[src/rtl/addsub_pkg.sv]
// Shared opcode encodings and flag layout for the pipelined adder/subtractor.
package addsub_pkg;

  localparam logic OP_ADD = 1'b0;
  localparam logic OP_SUB = 1'b1;

  typedef struct packed {
    logic overflow;
    logic carry_out;
    logic negative;
    logic zero;
  } alu_flags_t;

endpackage

[src/rtl/chunk_adder.sv]
// Combinational W-bit ripple segment: {cout, sum} = a + b + cin.
module chunk_adder #(
  parameter int unsigned W = 8
) (
  input  logic [W-1:0] a,
  input  logic [W-1:0] b,
  input  logic         cin,
  output logic [W-1:0] sum,
  output logic         cout
);

  assign {cout, sum} = {1'b0, a} + {1'b0, b} + {{W{1'b0}}, cin};

endmodule

[src/rtl/pipelined_addsub.sv]
// Pipelined two's-complement add/subtract: operands are captured, then one CHUNK-bit
// segment is resolved per stage with the carry registered between stages.
module pipelined_addsub
  import addsub_pkg::*;
#(
  parameter int unsigned WIDTH = 32,
  parameter int unsigned CHUNK = 8
) (
  input  logic             clk,
  input  logic             rst,
  input  logic             in_valid,
  output logic             in_ready,
  input  logic [WIDTH-1:0] a,
  input  logic [WIDTH-1:0] b,
  input  logic             sub,
  input  logic             carry_in,
  output logic             out_valid,
  input  logic             out_ready,
  output logic [WIDTH-1:0] sum,
  output logic             carry_out,
  output logic             overflow,
  output logic             zero,
  output logic             negative
);

  localparam int unsigned STAGES = WIDTH / CHUNK;

  if (WIDTH % CHUNK != 0) begin : g_width_check
    $error("pipelined_addsub: WIDTH must be a multiple of CHUNK");
  end

  logic             adv;
  logic [WIDTH-1:0] b_eff;
  logic             cin_eff;

  // Entry k holds operands with chunks below k already resolved into s_q[k].
  logic [STAGES:0]   vld_q;
  logic [WIDTH-1:0]  a_q [STAGES];
  logic [WIDTH-1:0]  b_q [STAGES];
  logic [WIDTH-1:0]  s_q [STAGES];
  logic [STAGES-1:0] c_q;

  logic [CHUNK-1:0]  ch_sum [STAGES];
  logic [STAGES-1:0] ch_cout;
  logic [WIDTH-1:0]  s_nxt [STAGES];

  logic [WIDTH-1:0]  sum_q;
  alu_flags_t        flags_q;
  alu_flags_t        flags_d;

  assign adv      = !vld_q[STAGES] || out_ready;
  assign in_ready = adv;

  // Borrow is folded in as an inverted carry so the chain is always a pure add.
  assign b_eff   = (sub == OP_SUB) ? ~b : b;
  assign cin_eff = (sub == OP_SUB) ? ~carry_in : carry_in;

  for (genvar k = 0; k < STAGES; k++) begin : g_chunk
    chunk_adder #(
      .W (CHUNK)
    ) u_chunk_adder (
      .a    (a_q[k][CHUNK*k +: CHUNK]),
      .b    (b_q[k][CHUNK*k +: CHUNK]),
      .cin  (c_q[k]),
      .sum  (ch_sum[k]),
      .cout (ch_cout[k])
    );
  end

  always_comb begin
    for (int k = 0; k < STAGES; k++) begin
      s_nxt[k] = s_q[k];
      s_nxt[k][CHUNK*k +: CHUNK] = ch_sum[k];
    end
  end

  always_comb begin
    flags_d           = '0;
    flags_d.zero      = (s_nxt[STAGES-1] == '0);
    flags_d.negative  = s_nxt[STAGES-1][WIDTH-1];
    flags_d.carry_out = ch_cout[STAGES-1];
    flags_d.overflow  = (a_q[STAGES-1][WIDTH-1] == b_q[STAGES-1][WIDTH-1]) &&
                        (s_nxt[STAGES-1][WIDTH-1] != a_q[STAGES-1][WIDTH-1]);
  end

  always_ff @(posedge clk or posedge rst) begin
    if (rst) begin
      vld_q   <= '0;
      c_q     <= '0;
      sum_q   <= '0;
      flags_q <= '0;
      for (int k = 0; k < STAGES; k++) begin
        a_q[k] <= '0;
        b_q[k] <= '0;
        s_q[k] <= '0;
      end
    end else if (adv) begin
      vld_q  <= {vld_q[STAGES-1:0], in_valid};
      a_q[0] <= a;
      b_q[0] <= b_eff;
      s_q[0] <= '0;
      c_q[0] <= cin_eff;
      for (int k = 1; k < STAGES; k++) begin
        a_q[k] <= a_q[k-1];
        b_q[k] <= b_q[k-1];
        s_q[k] <= s_nxt[k-1];
        c_q[k] <= ch_cout[k-1];
      end
      sum_q   <= s_nxt[STAGES-1];
      flags_q <= flags_d;
    end
  end

  assign out_valid = vld_q[STAGES];
  assign sum       = sum_q;
  assign carry_out = flags_q.carry_out;
  assign overflow  = flags_q.overflow;
  assign zero      = flags_q.zero;
  assign negative  = flags_q.negative;

endmodule

[config.mk]
export PLATFORM = ihp-sg13g2
export DESIGN_NAME = pipelined_addsub
export DESIGN_NICKNAME = d
export VERILOG_FILES = /design/src/rtl/addsub_pkg.sv /design/src/rtl/chunk_adder.sv /design/src/rtl/pipelined_addsub.sv
export SDC_FILE = /design/constraint.sdc
export NUM_CORES = 1
export LEC_CHECK = 0
export BUFFER_PORTS_ARGS = -buffer_cell sg13g2_buf_2
export CORE_ASPECT_RATIO = 0.7
export CORE_UTILIZATION = 53
export CTS_BUF_LIST = sg13g2_buf_4 sg13g2_buf_8 sg13g2_buf_16
export DETAILED_ROUTE_END_ITERATION = 10
export PLACE_DENSITY = 0.75
export SLEW_MARGIN = 5
export SYNTH_ARGS = -nofsm -noshare
export SYNTH_HDL_FRONTEND = slang
export SYNTH_SLANG_ARGS = --single-unit
export TNS_END_PERCENT = 5
[constraint.sdc]
create_clock -name clk -period 4.7 [get_ports clk]
set_clock_uncertainty 0.15 [all_clocks]
set_input_delay 0.47 -clock clk [delete_from_list [all_inputs] [get_ports clk]]
set_output_delay 0.47 -clock clk [all_outputs]
set_load 0.01 [all_outputs]
Word-level counts from Yosys, hierarchy flattened --
Index checks and enable logic that the tools add are counted.
Storage, ports and cells: bits in registers 349, input port bits 70, output and inout bits 38, word-level logic and storage cells 36
Cells by class: add/subtract/negate cells 8, equal/unequal tests 2, multiplexer cells 2, bitwise operators 2, reductions and logical operators 4
Operators with widths (number):
- $add A8 B8 Y9 | 4
- $add A9 B1 Y9 | 4
- $logic_not A32 Y1 | 1
- $mux W32 | 1
- $not A32 Y32 | 1
- $eq A1 B1 Y1 | 1
- $logic_and A1 B1 Y1 | 1
- $logic_not A1 Y1 | 1
- $logic_or A1 B1 Y1 | 1
- $mux W1 | 1
- $ne A1 B1 Y1 | 1
- $not A1 Y1 | 1

Longest topological paths before layout --
Gate-level depths: netlist (run 1).
word-level depth 4, gate-level depth with buffers 10, mapped depth without buffers 7

Cells and area by module --
From an unflattened synthesis (run 1), not the netlist that was laid out.
Second synthesis, totals: cell total of the unflattened synthesis 949, area total of the unflattened synthesis 21729.1 µm²
Modules (own cells, without submodules):
- pipelined_addsub | times used 1, cells each 625, area an instance 18419.8 µm², sequential area each 12345.2 µm²
- chunk_adder | times used 4, cells each 81, area an instance 827.3 µm², sequential area each 0.0 µm²

Least setup slack after synthesis (run 1) --
Ideal clock, no wire load.
path kind input to output, from input port out_ready, to output port in_ready, arrival time 1.033 ns, path slack 3.047 ns, stages on the path 6, path buffers 4, path through nor2b_1 > buf_2 > inv_1 > buf_2 > buf_2 > buf_2
On the way: longest elaborated chain between the ends 1
RTL lines:
- from (decl) | RTL line pipelined_addsub.sv:18 | input logic out_ready,
- $logic_or A1 B1 Y1 | RTL line pipelined_addsub.sv:51 | assign adv = !vld_q[STAGES] || out_ready;
- to (decl) | RTL line pipelined_addsub.sv:12 | output logic in_ready,
No other way between the ends.

Worst setup path in the final report (run 1) --
from input port out_ready, to register b_q[26] in the netlist's numbering
On the way: longest elaborated chain between the ends 1
RTL lines:
- $logic_or A1 B1 Y1 | RTL line pipelined_addsub.sv:51
- to (signal, indexed assignment) | RTL line pipelined_addsub.sv:105 | b_q[k] <= b_q[k-1];
- to (decl) | RTL line pipelined_addsub.sv:39 | logic [WIDTH-1:0] b_q [STAGES];
No other way between the ends. A chain may end at the register's enable or synchronous reset.

==> impl_metrics.env, run 1 <==
export IMPL_status="complete, no violations"
export IMPL_finalNonFillerCells=1127
export IMPL_grt_total_usage_pct=7.609
export IMPL_endpoint_kind="register"
export IMPL_port_buffers=107
export IMPL_synth_area_leader_cell="dfrbpq_1"
export IMPL_hpwl_um=23100
export IMPL_grt_max_degree=9
export IMPL_max_slew_margin_pct=87.69
export IMPL_yosysUniqueCellTypes=29
export IMPL_row_count=43
export IMPL_synthCells=935
export IMPL_critical_path_required_ps=4720
export IMPL_drv_fanout=0
export IMPL_rsz0062_at_grt="no"
export IMPL_cts_tree="done"
export IMPL_cts_buffers=41
export IMPL_yosys_area_share_simple_pct=8.417
export IMPL_crit_arrival_ps=2070
export IMPL_cpMostUsedCell="buf_1"
export IMPL_path_class="in2reg"
export IMPL_dp_slack_ps=2323
export IMPL_tightest_slew_ps=308.7
export IMPL_multiInputGateArea_sq_um=7497
export IMPL_syn_area_sq_um=20370
export IMPL_power_density_nw_per_um2=360.5
export IMPL_p_leak_uw=1.094
export IMPL_muxShareOfSynthArea_pct=15.33
export IMPL_slew_viol_final=0
export IMPL_cts_resized=0
export IMPL_ant_nets=0
export IMPL_root_buffer="buf_8"
export IMPL_gp_congestion=0.4874
export IMPL_cts_hold_buffers=0
export IMPL_clock_sinks=252
export IMPL_nFillCells=1828
export IMPL_start_util_pct=53.62
export IMPL_overflow=0
export IMPL_yosysSeqAreaShare_pct=60.60
export IMPL_placed_cells=1085
export IMPL_die_area_sq_um=53600
export IMPL_num_tap_cells=0
export IMPL_synth_top_cell_area_share_pct=60.60
export IMPL_antenna_found_initial=0
export IMPL_cap_violations=0
export IMPL_vias=6872
export IMPL_synth_comb_area_leader="multiplexers"
export IMPL_ir_worst_vdd_mv=5.698
export IMPL_synth_seq_cells=252
export IMPL_wl_per_cell_um=27.02
export IMPL_clk_pin_slew_ps=20
export IMPL_die_w_um=269.3
export IMPL_cpPeakStageDelay_ps=260
export IMPL_hold_class="reg2reg"
export IMPL_synth_xor_xnor_area_share_pct=6.769
export IMPL_pin_count=108
export IMPL_period_minus_slack_ps=2048
export IMPL_fmax_mhz=488.4
export IMPL_first_global_vias=7634
export IMPL_antenna_cells=0
export IMPL_cp_max_fo=8
export IMPL_drc=0
export IMPL_core_sq_um=38000
export IMPL_finalHoldViolations=0
export IMPL_final_layout_size_suffix_gt1_share_pct=13.58
export IMPL_synth_most_common_cell="dfrbpq_1"
export IMPL_area_growth_syn_to_layout_pct=14.34
export IMPL_first_iter_violations=297
export IMPL_synthFlopType="dfrbpq_1"
export IMPL_ys_top_cells_by_area="dfrbpq_1 (61%), mux2_1 (15%), xnor2_1 (5.6%), o21ai_1 (3.5%), nand2_1 (3.2%)"
export IMPL_viasPerCell=6.098
export IMPL_startpoint_type="primary input"
export IMPL_nNetsFinal=1198
export IMPL_slowest_stage="inv_1"
export IMPL_grt_pass1_wl_um=48970
export IMPL_drtPass1Iterations=4
export IMPL_synth_warnings=1
export IMPL_setup_violations=0
export IMPL_timing_setup_tns_ps=0
export IMPL_fp_dieH_um=199.0
export IMPL_avgSynthCellArea_sq_um=21.79
export IMPL_synth_nets=1005
export IMPL_postCtsSetupRepairBufs=0
export IMPL_htree_levels=3
export IMPL_fin_util_pct=61.31
export IMPL_synth_compound_area_share_pct=6.286
export IMPL_wl_um=30450
export IMPL_period_share_pct=43.57
export IMPL_synthTopCellsByCount="dfrbpq_1 (252), mux2_1 (171), nand2_1 (89), o21ai_1 (78), xnor2_1 (78)"
export IMPL_insertion_delay_ps=290
export IMPL_clk_path_buf_depth=3
export IMPL_critical_path_cell_chain="buf_2 > nor2b_1 > inv_1 > buf_1 > buf_1 > buf_1 > buf_1 > buf_1 > mux2_1"
export IMPL_fin_ws_ps=2652
export IMPL_register_area_sq_um=12350
-- worst max-delay path, delay by kind of cell --
kind          cells  cell delay [ps]
buf+inv           7             1190
simple gates      1              240
mux               1              160
-- flip-flops by register name, indices dropped and copies added (netlist names) --
signal,flops
a_q,80
b_q,80
s_nxt,48
sum,31
vld_q,5
c_q,4
carry_out,1
negative,1
overflow,1
zero,1
-- cell type report --
type	count	share of cell area (%)
repair buffers	207	7.291
flip-flops and latches	252	53.00
multi-input cells	612	32.19
clock buffers	41	7.143
clock inverters	1	0.04674
inverters	14	0.3349
-- cells in the final DEF (no fill, tap or decap) --
master    synthesis  layout
buf_8             0       9
buf_16            0      32
a22oi_1           8       8
nor4_1           17      17
nand2_1          89      89
nand3b_1          2       2
nand4_1           4       4
inv_2             0       1
dfrbpq_1        252     252
and2_1            3       3
nor2_1           50      50
buf_2            10     108
buf_1            44      99
a21oi_2           1       1
nor2b_1           3       3
a21oi_1          42      42
mux2_2            1       1
o21ai_1          78      78
xnor2_1          78      78
a221oi_1          1       1
or3_1             1       1
a21o_1            6       6
inv_4             0       1
mux2_1          171     171
or2_1             7       7
inv_1            14      13
and4_1            2       2
and3_1            3       3
nand2b_1          6       6
xor2_1           17      17
nor3_1            6       6
nand3_1          16      16
-- routing by layer --
layer	GRT usage (%)	up-vias	wire, um	part of all wire (%)
Metal4	0	0	172	0.56
Metal5	0	-	0	0
Metal3	13.62	27	14980	49
Metal1	-	3800	-	-
Metal2	17.14	3045	15300	50
-- report_power, final --
| group | internal [uW] | total [uW] | switching, uW |
|---|---|---|---|
| logic | 1090 | 2000 | 913 |
| registers | 4210 | 4670 | 459 |
| clock network | 1130 | 1730 | 594 |
| total | 6430 | 8400 | 1970 |
-- cell families after synthesis --
group,Yosys count
muxes,172
and+or+nand+nor,209
buffers and inverters,71
AOI/OAI and AO/OA,136
xor gates and xnor gates,95
DFF,252
-- through the flow --
step	cell area [sq um]	power (uW)	hold WS, ps
6_report	23290	8398	129.1
5_1_grt	23290	8835	145.2
4_1_cts	23290	8459	133.7
3_5_place_dp	21620	6719	127.5
3_3_place_gp	21620	6653	120.7
2_1_floorplan	20370	6181	112.1
-- worst paths after layout --
check | startpoint | endpoint | slack (ps) | depth (start not counted)
setup / recovery | out_ready | b_q[26]$_DFFE_PP0P_ | 2650 | 9
hold / removal | b_q[108]$_DFFE_PP0P_ | b_q[76]$_DFFE_PP0P_ | 130 | 2
setup reg to reg | vld_q[4]$_DFFE_PP0P_ | b_q[26]$_DFFE_PP0P_ | 2660 | 8
hold reg to reg | b_q[108]$_DFFE_PP0P_ | b_q[76]$_DFFE_PP0P_ | 130 | 2
max in group asynchronous | rst | a_q[100]$_DFFE_PP0P_ | 2830 | 7
min in group asynchronous | rst | b_q[119]$_DFFE_PP0P_ | 310 | 2
Note: power is estimated with default switching activity, not from simulation.
==> inputs of run 2 (changes only) <==
--- a/config.mk
+++ b/config.mk
@@ -5,12 +5,13 @@
 export SDC_FILE = /design/constraint.sdc
 export NUM_CORES = 1
 export LEC_CHECK = 0
+export ABC_AREA = 1
 export BUFFER_PORTS_ARGS = -buffer_cell sg13g2_buf_2
 export CORE_ASPECT_RATIO = 0.7
-export CORE_UTILIZATION = 53
+export CORE_UTILIZATION = 57
 export CTS_BUF_LIST = sg13g2_buf_4 sg13g2_buf_8 sg13g2_buf_16
 export DETAILED_ROUTE_END_ITERATION = 10
-export PLACE_DENSITY = 0.75
+export PLACE_DENSITY = 0.77
 export SLEW_MARGIN = 5
 export SYNTH_ARGS = -nofsm -noshare
 export SYNTH_HDL_FRONTEND = slang
==> constraint.sdc (replaced) <==
create_clock -name clk -period 2 [get_ports clk]
set_clock_uncertainty 0.15 [all_clocks]
set_input_delay 0.2 -clock clk [delete_from_list [all_inputs] [get_ports clk]]
set_output_delay 0.2 -clock clk [all_outputs]
set_load 0.01 [all_outputs]
==> impl_metrics.env, run 2 <==
export IMPL_status="complete, no violations"
export IMPL_period_minus_slack_ps=1829
export IMPL_synthFlopType="dfrbpq_1"
export IMPL_drc=0
export IMPL_reg2reg_from="vld_q[4]$_DFFE_PP0P_"
export IMPL_drv_fanout=0
export IMPL_setup_violations=0
export IMPL_synthCells=949
export IMPL_startpoint_type="register"
export IMPL_ant_nets=0
export IMPL_area_growth_syn_to_layout_pct=21.63
export IMPL_cpPeakStageDelay_ps=230
export IMPL_critPathTopFamily="buffers and inverters"
export IMPL_synth_area_leader_cell="dfrbpq_1"
export IMPL_port_buffers=107
export IMPL_dp_slack_ps=79.11
export IMPL_grt_pass1_wl_um=50440
export IMPL_gp_congestion=0.4999
export IMPL_yosysUniqueCellTypes=26
export IMPL_synthTopCellsByCount="dfrbpq_1 (252), mux2_1 (121), nand2_1 (118), o21ai_1 (84), nor2_1 (60)"
export IMPL_fp_dieH_um=190.9
export IMPL_pin_count=108
export IMPL_cts_tree="done"
export IMPL_worst_path_buf_inv=5
export IMPL_tightest_slew_ps=254.8
export IMPL_wl_um=31940
export IMPL_clk_pin_slew_ps=20
export IMPL_ys_top_cells_by_area="dfrbpq_1 (62%), mux2_1 (11%), nand2_1 (4.3%), o21ai_1 (3.9%), xnor2_1 (3.5%)"
export IMPL_start_util_pct=58.90
export IMPL_max_slew_margin_pct=89.84
export IMPL_syn_area_sq_um=19790
export IMPL_die_area_sq_um=49200
export IMPL_synth_top_cell_area_share_pct=62.38
export IMPL_path_class="reg2reg"
export IMPL_p_leak_uw=0.8006
export IMPL_cpMostUsedCell="buf_1"
export IMPL_wl_per_cell_um=25.84
export IMPL_cts_resized=0
export IMPL_crit_arrival_ps=1850
export IMPL_crit_start="vld_q[4]$_DFFE_PP0P_"
export IMPL_synth_seq_cells=252
export IMPL_power_density_nw_per_um2=794.8
export IMPL_cap_violations=0
export IMPL_synth_warnings=1
export IMPL_first_global_vias=7786
export IMPL_antenna_cells=0
export IMPL_fin_ws_ps=170.8
export IMPL_overflow=0
export IMPL_hold_class="in2reg"
export IMPL_viasPerCell=5.773
export IMPL_fmax_mhz=546.7
export IMPL_nNetsFinal=1307
export IMPL_holdCritStartpoint="out_ready"
export IMPL_final_layout_size_suffix_gt1_share_pct=17.80
export IMPL_finalHoldViolations=0
export IMPL_clk_path_buf_depth=3
export IMPL_cts_buffers=41
export IMPL_vias=7135
export IMPL_slowest_stage="buf_1"
export IMPL_root_buffer="buf_8"
export IMPL_num_tap_cells=0
export IMPL_drtPass1Iterations=4
export IMPL_hpwl_um=23550
export IMPL_endpoint_kind="register"
export IMPL_critical_path_cell_chain="nor2b_1 > buf_2 > buf_1 > buf_1 > buf_1 > buf_1 > mux2_1"
export IMPL_grt_max_degree=9
export IMPL_rsz0062_at_grt="no"
export IMPL_timing_setup_tns_ps=0
export IMPL_cp_max_fo=8
export IMPL_avgSynthCellArea_sq_um=20.86
export IMPL_synth_nets=1019
export IMPL_postCtsSetupRepairBufs=0
export IMPL_slew_viol_final=0
export IMPL_ir_worst_vdd_mv=9.366
export IMPL_period_share_pct=91.46
export IMPL_antenna_found_initial=0
export IMPL_yosysSeqAreaShare_pct=62.38
export IMPL_clock_sinks=252
export IMPL_row_count=40
export IMPL_final_common_cell="dfrbpq_1"
export IMPL_synth_most_common_cell="dfrbpq_1"
export IMPL_core_sq_um=33600
export IMPL_final_cell_mix="dfrbpq_1 (252), mux2_1 (121), nand2_1 (118)"
export IMPL_die_w_um=257.7
export IMPL_critical_path_required_ps=2020
export IMPL_htree_levels=3
export IMPL_nFillCells=1382
export IMPL_first_iter_violations=271
export IMPL_insertion_delay_ps=290
export IMPL_grt_total_usage_pct=8.584
-- run 2: changes by cell type after synthesis, moves of 7 or more --
cell,previous run,this run
nor4_1,17,4
xnor2_1,78,48
a22oi_1,8,1
nand2_2,0,53
inv_1,14,47
mux2_1,171,121
xor2_1,17,30
buf_2,10,3
or2_1,7,0
nor2_1,50,60
nand2_1,89,118
-- run 2: power by group --
group | total (uW) | switching, uW | internal (uW)
Sequential | 10700 | 907 | 9790
Clock | 4050 | 1390 | 2660
Combinational | 4390 | 2160 | 2230
-- run 2: stage by stage --
stage / utilization (%) / hold slack (ps) / cells / total power, uW / cell area, sq um
CTS: 71.64 / 38.83 / 1236 / 19220 / 24070
global route: 71.64 / 50.02 / 1236 / 20060 / 24070
detailed placement: 63.44 / 131.7 / 1128 / 15080 / 21320
global placement: 63.44 / 127.2 / 1128 / 14950 / 21320
floorplan: - / 116.0 / 949 / 13750 / 19800
finish: 71.64 / 55.88 / 1236 / 19130 / 24070
-- run 2: layer usage --
metal   track usage, %  routed length (um)  up-vias
Metal1               -                   -     3909
Metal2           19.21               16100     3183
Metal3           15.42               15610       43
Metal4               0                 227        0
Metal5               0                   0        -
-- run 2: cell families after synthesis --
kind of cell           after synthesis  synth area share (%)
AND/OR/NAND/NOR                    271                 11.54
flip-flops                         252                 62.38
AO/OA/AOI/OAI                      129                 5.922
multiplexers                       122                 11.19
buffers and inverters               97                 3.245
XOR/XNOR                            78                 5.721
-- run 2: worst paths after layout --
check / endpoint / slack [ps] / cells after the start
max in group asynchronous: sum[14]$_DFFE_PP0P_ / 1020 / 5
worst max-delay path: sum[5]$_DFFE_PP0P_ / 170 / 7
worst max register to register: sum[5]$_DFFE_PP0P_ / 170 / 7
worst min register to register: b_q[114]$_DFFE_PP0P_ / 140 / 2
min in group asynchronous: s_nxt[23]$_DFFE_PP0P_ / 110 / 3
worst min-delay path: sum[17]$_DFFE_PP0P_ / 60 / 4
-- run 2: final cells by class --
type	count	area [sq um]	share of cell area, %
multi-input combinational	600	6804	28.27
clock inverter	1	10.89	0.04523
sequential	252	12350	51.29
timing repair buffer	292	2954	12.27
clock buffer	41	1664	6.912
inverter	50	293.9	1.221
-- run 2: timing repair --
action                                  4_1_cts  5_1_grt
endpoints found under the setup margin        0        0
hold buffers                                 66        0
hold endpoints to repair                     66        0
-- run 2: worst min-delay path, stage by stage --
cell,delay (ps)
buf_2,50
nor2b_1,50
nor2_2,90
a21oi_1,50
==> inputs of run 3 (changes only) <==
--- a/config.mk
+++ b/config.mk
@@ -5,9 +5,9 @@
 export SDC_FILE = /design/constraint.sdc
 export NUM_CORES = 1
 export LEC_CHECK = 0
-export ABC_AREA = 1
 export BUFFER_PORTS_ARGS = -buffer_cell sg13g2_buf_2
 export CORE_ASPECT_RATIO = 0.7
+export CORE_MARGIN = 20
 export CORE_UTILIZATION = 57
 export CTS_BUF_LIST = sg13g2_buf_4 sg13g2_buf_8 sg13g2_buf_16
 export DETAILED_ROUTE_END_ITERATION = 10
==> impl_metrics.env, run 3 (synthesis gave the netlist of run 1 again) <==
export IMPL_holdCritStartpoint="b[1]"
export IMPL_nFillCells=1476
export IMPL_cp_max_fo=8
export IMPL_startpoint_type="register"
export IMPL_r2r_end="zero$_DFFE_PP0P_"
export IMPL_reg2reg_depth=7
export IMPL_port_buffers=107
export IMPL_tightest_slew_ps=268.4
export IMPL_hold_class="in2reg"
export IMPL_slew_viol_final=0
export IMPL_fin_area_sq_um=24490
export IMPL_fp_dieH_um=198.2
export IMPL_antenna_found_initial=0
export IMPL_hold_slack_ps=18.74
export IMPL_max_slew_margin_pct=89.30
export IMPL_grt_total_usage_pct=7.933
export IMPL_gp_congestion=0.4984
export IMPL_start_util_pct=58.27
export IMPL_power_density_nw_per_um2=811.1
export IMPL_wl_per_cell_um=26.28
export IMPL_first_iter_violations=260
export IMPL_ir_worst_vdd_mv=12.22
export IMPL_clk_path_buf_depth=3
export IMPL_nNetsFinal=1272
export IMPL_drc=0
export IMPL_drv_fanout=0
export IMPL_placedInstanceArea_sq_um=21770
export IMPL_wl_um=31570
export IMPL_slowest_stage="nor2b_1"
export IMPL_final_layout_size_suffix_gt1_share_pct=14.15
export IMPL_antenna_cells=0
export IMPL_clk_pin_slew_ps=30
export IMPL_cts_tree="done"
export IMPL_fin_util_pct=70.03
export IMPL_hold_path_depth=3
export IMPL_final_common_cell="dfrbpq_1"
export IMPL_insertion_delay_ps=290
export IMPL_hpwl_um=23480
export IMPL_cts_resized=0
export IMPL_timing_setup_tns_ps=0
export IMPL_postCtsSetupRepairBufs=0
export IMPL_core_sq_um=34960
export IMPL_die_w_um=266.0
export IMPL_period_share_pct=81.83
export IMPL_crit_arrival_ps=1290
export IMPL_cts_buffers=41
export IMPL_vias=7243
export IMPL_root_buffer="buf_8"
export IMPL_area_growth_syn_to_layout_pct=20.19
export IMPL_grt_pass1_wl_um=50310
export IMPL_cap_violations=0
export IMPL_finalHoldViolations=0
export IMPL_overflow=0
export IMPL_pin_count=108
export IMPL_grt_max_degree=9
export IMPL_ant_nets=0
export IMPL_die_area_sq_um=52710
export IMPL_first_global_vias=7817
export IMPL_hold_path_end="b_q[97]$_DFFE_PP0P_"
export IMPL_cpPeakStageDelay_ps=190
export IMPL_p_leak_uw=0.8603
export IMPL_critical_path_required_ps=1650
export IMPL_htree_levels=3
export IMPL_critPathTopFamily="buffers and inverters"
export IMPL_clock_sinks=252
export IMPL_setup_violations=0
export IMPL_reg2reg_from="a_q[26]$_DFFE_PP0P_"
export IMPL_endpoint_kind="primary output"
export IMPL_worst_path_buf_inv=4
export IMPL_viasPerCell=6.031
export IMPL_num_tap_cells=0
export IMPL_path_class="reg2out"
export IMPL_critical_path_cell_chain="nor2b_1 > inv_1 > buf_4 > buf_1 > buf_2"
export IMPL_drtPass1Iterations=5
export IMPL_final_cell_mix="dfrbpq_1 (252), mux2_1 (171), buf_2 (121)"
export IMPL_row_count=41
export IMPL_fmax_mhz=611.0
export IMPL_reg2reg_slack_ps=430
export IMPL_rsz0062_at_grt="no"
export IMPL_period_minus_slack_ps=1637
export IMPL_status="complete, no violations"
run 3: worst register-to-register path, stage delays in order, from the launching register on:
cell and delay (ps):
dfrbpq_1 260, nand2_1 130, and3_1 110, a22oi_1 230
a22oi_1 240, xnor2_1 150, nand3_1 90, a22oi_1 90
run 3: worst max path at each step:
stage,to,slack (ps),cells past startpoint,startpoint
detailed placement,a_q[85]$_DFFE_PP0P_,360,7,out_ready
global placement,a_q[85]$_DFFE_PP0P_,380,7,out_ready
CTS,in_ready,300,5,vld_q[4]$_DFFE_PP0P_
finish,in_ready,360,5,vld_q[4]$_DFFE_PP0P_
global route,zero$_DFFE_PP0P_,220,7,a_q[26]$_DFFE_PP0P_
floorplan,a_q[100]$_DFFE_PP0P_,330,1,rst
run 3: metrics by stage:
step                instances  setup slack [ps]  power, uW
floorplan                 935             334.4      14490
global placement         1095             377.2      15660
detailed placement       1095             362.3      15840
CTS                      1201             295.8      19990
global route             1201             217.2      20870
finish                   1201             363.3      19860
run 3: what timing repair did:
| action | in CTS | in global routing |
|---|---|---|
| hold endpoints to repair | 64 | 0 |
| hold buffers | 64 | 0 |
| setup endpoints to repair | 0 | 0 |
run 3: layout make-up:
class / instances / area (sq um) / share of cell area (%)
Clock inverter: 1 / 10.89 / 0.04446
Inverter: 14 / 81.65 / 0.3335
Timing Repair Buffer: 281 / 2887 / 11.79
Clock buffer: 41 / 1664 / 6.795
Multi-Input combinational cell: 612 / 7497 / 30.62
Sequential cell: 252 / 12350 / 50.42
run 3: power by group:
group / switching (uW) / internal, uW / total (uW)
sequential: 1080 / 9900 / 11000
clock: 1390 / 2660 / 4050
combinational: 2170 / 2660 / 4830
total: 4640 / 15200 / 19900
run 3: routing by layer:
layer   routed length [um]  part of all wire, %  GRT usage [%]
Metal2               16500                   52          18.56
Metal3               14740                   47          13.58
Metal4                 323                  1.0        0.06582
Metal5                   0                    0              0
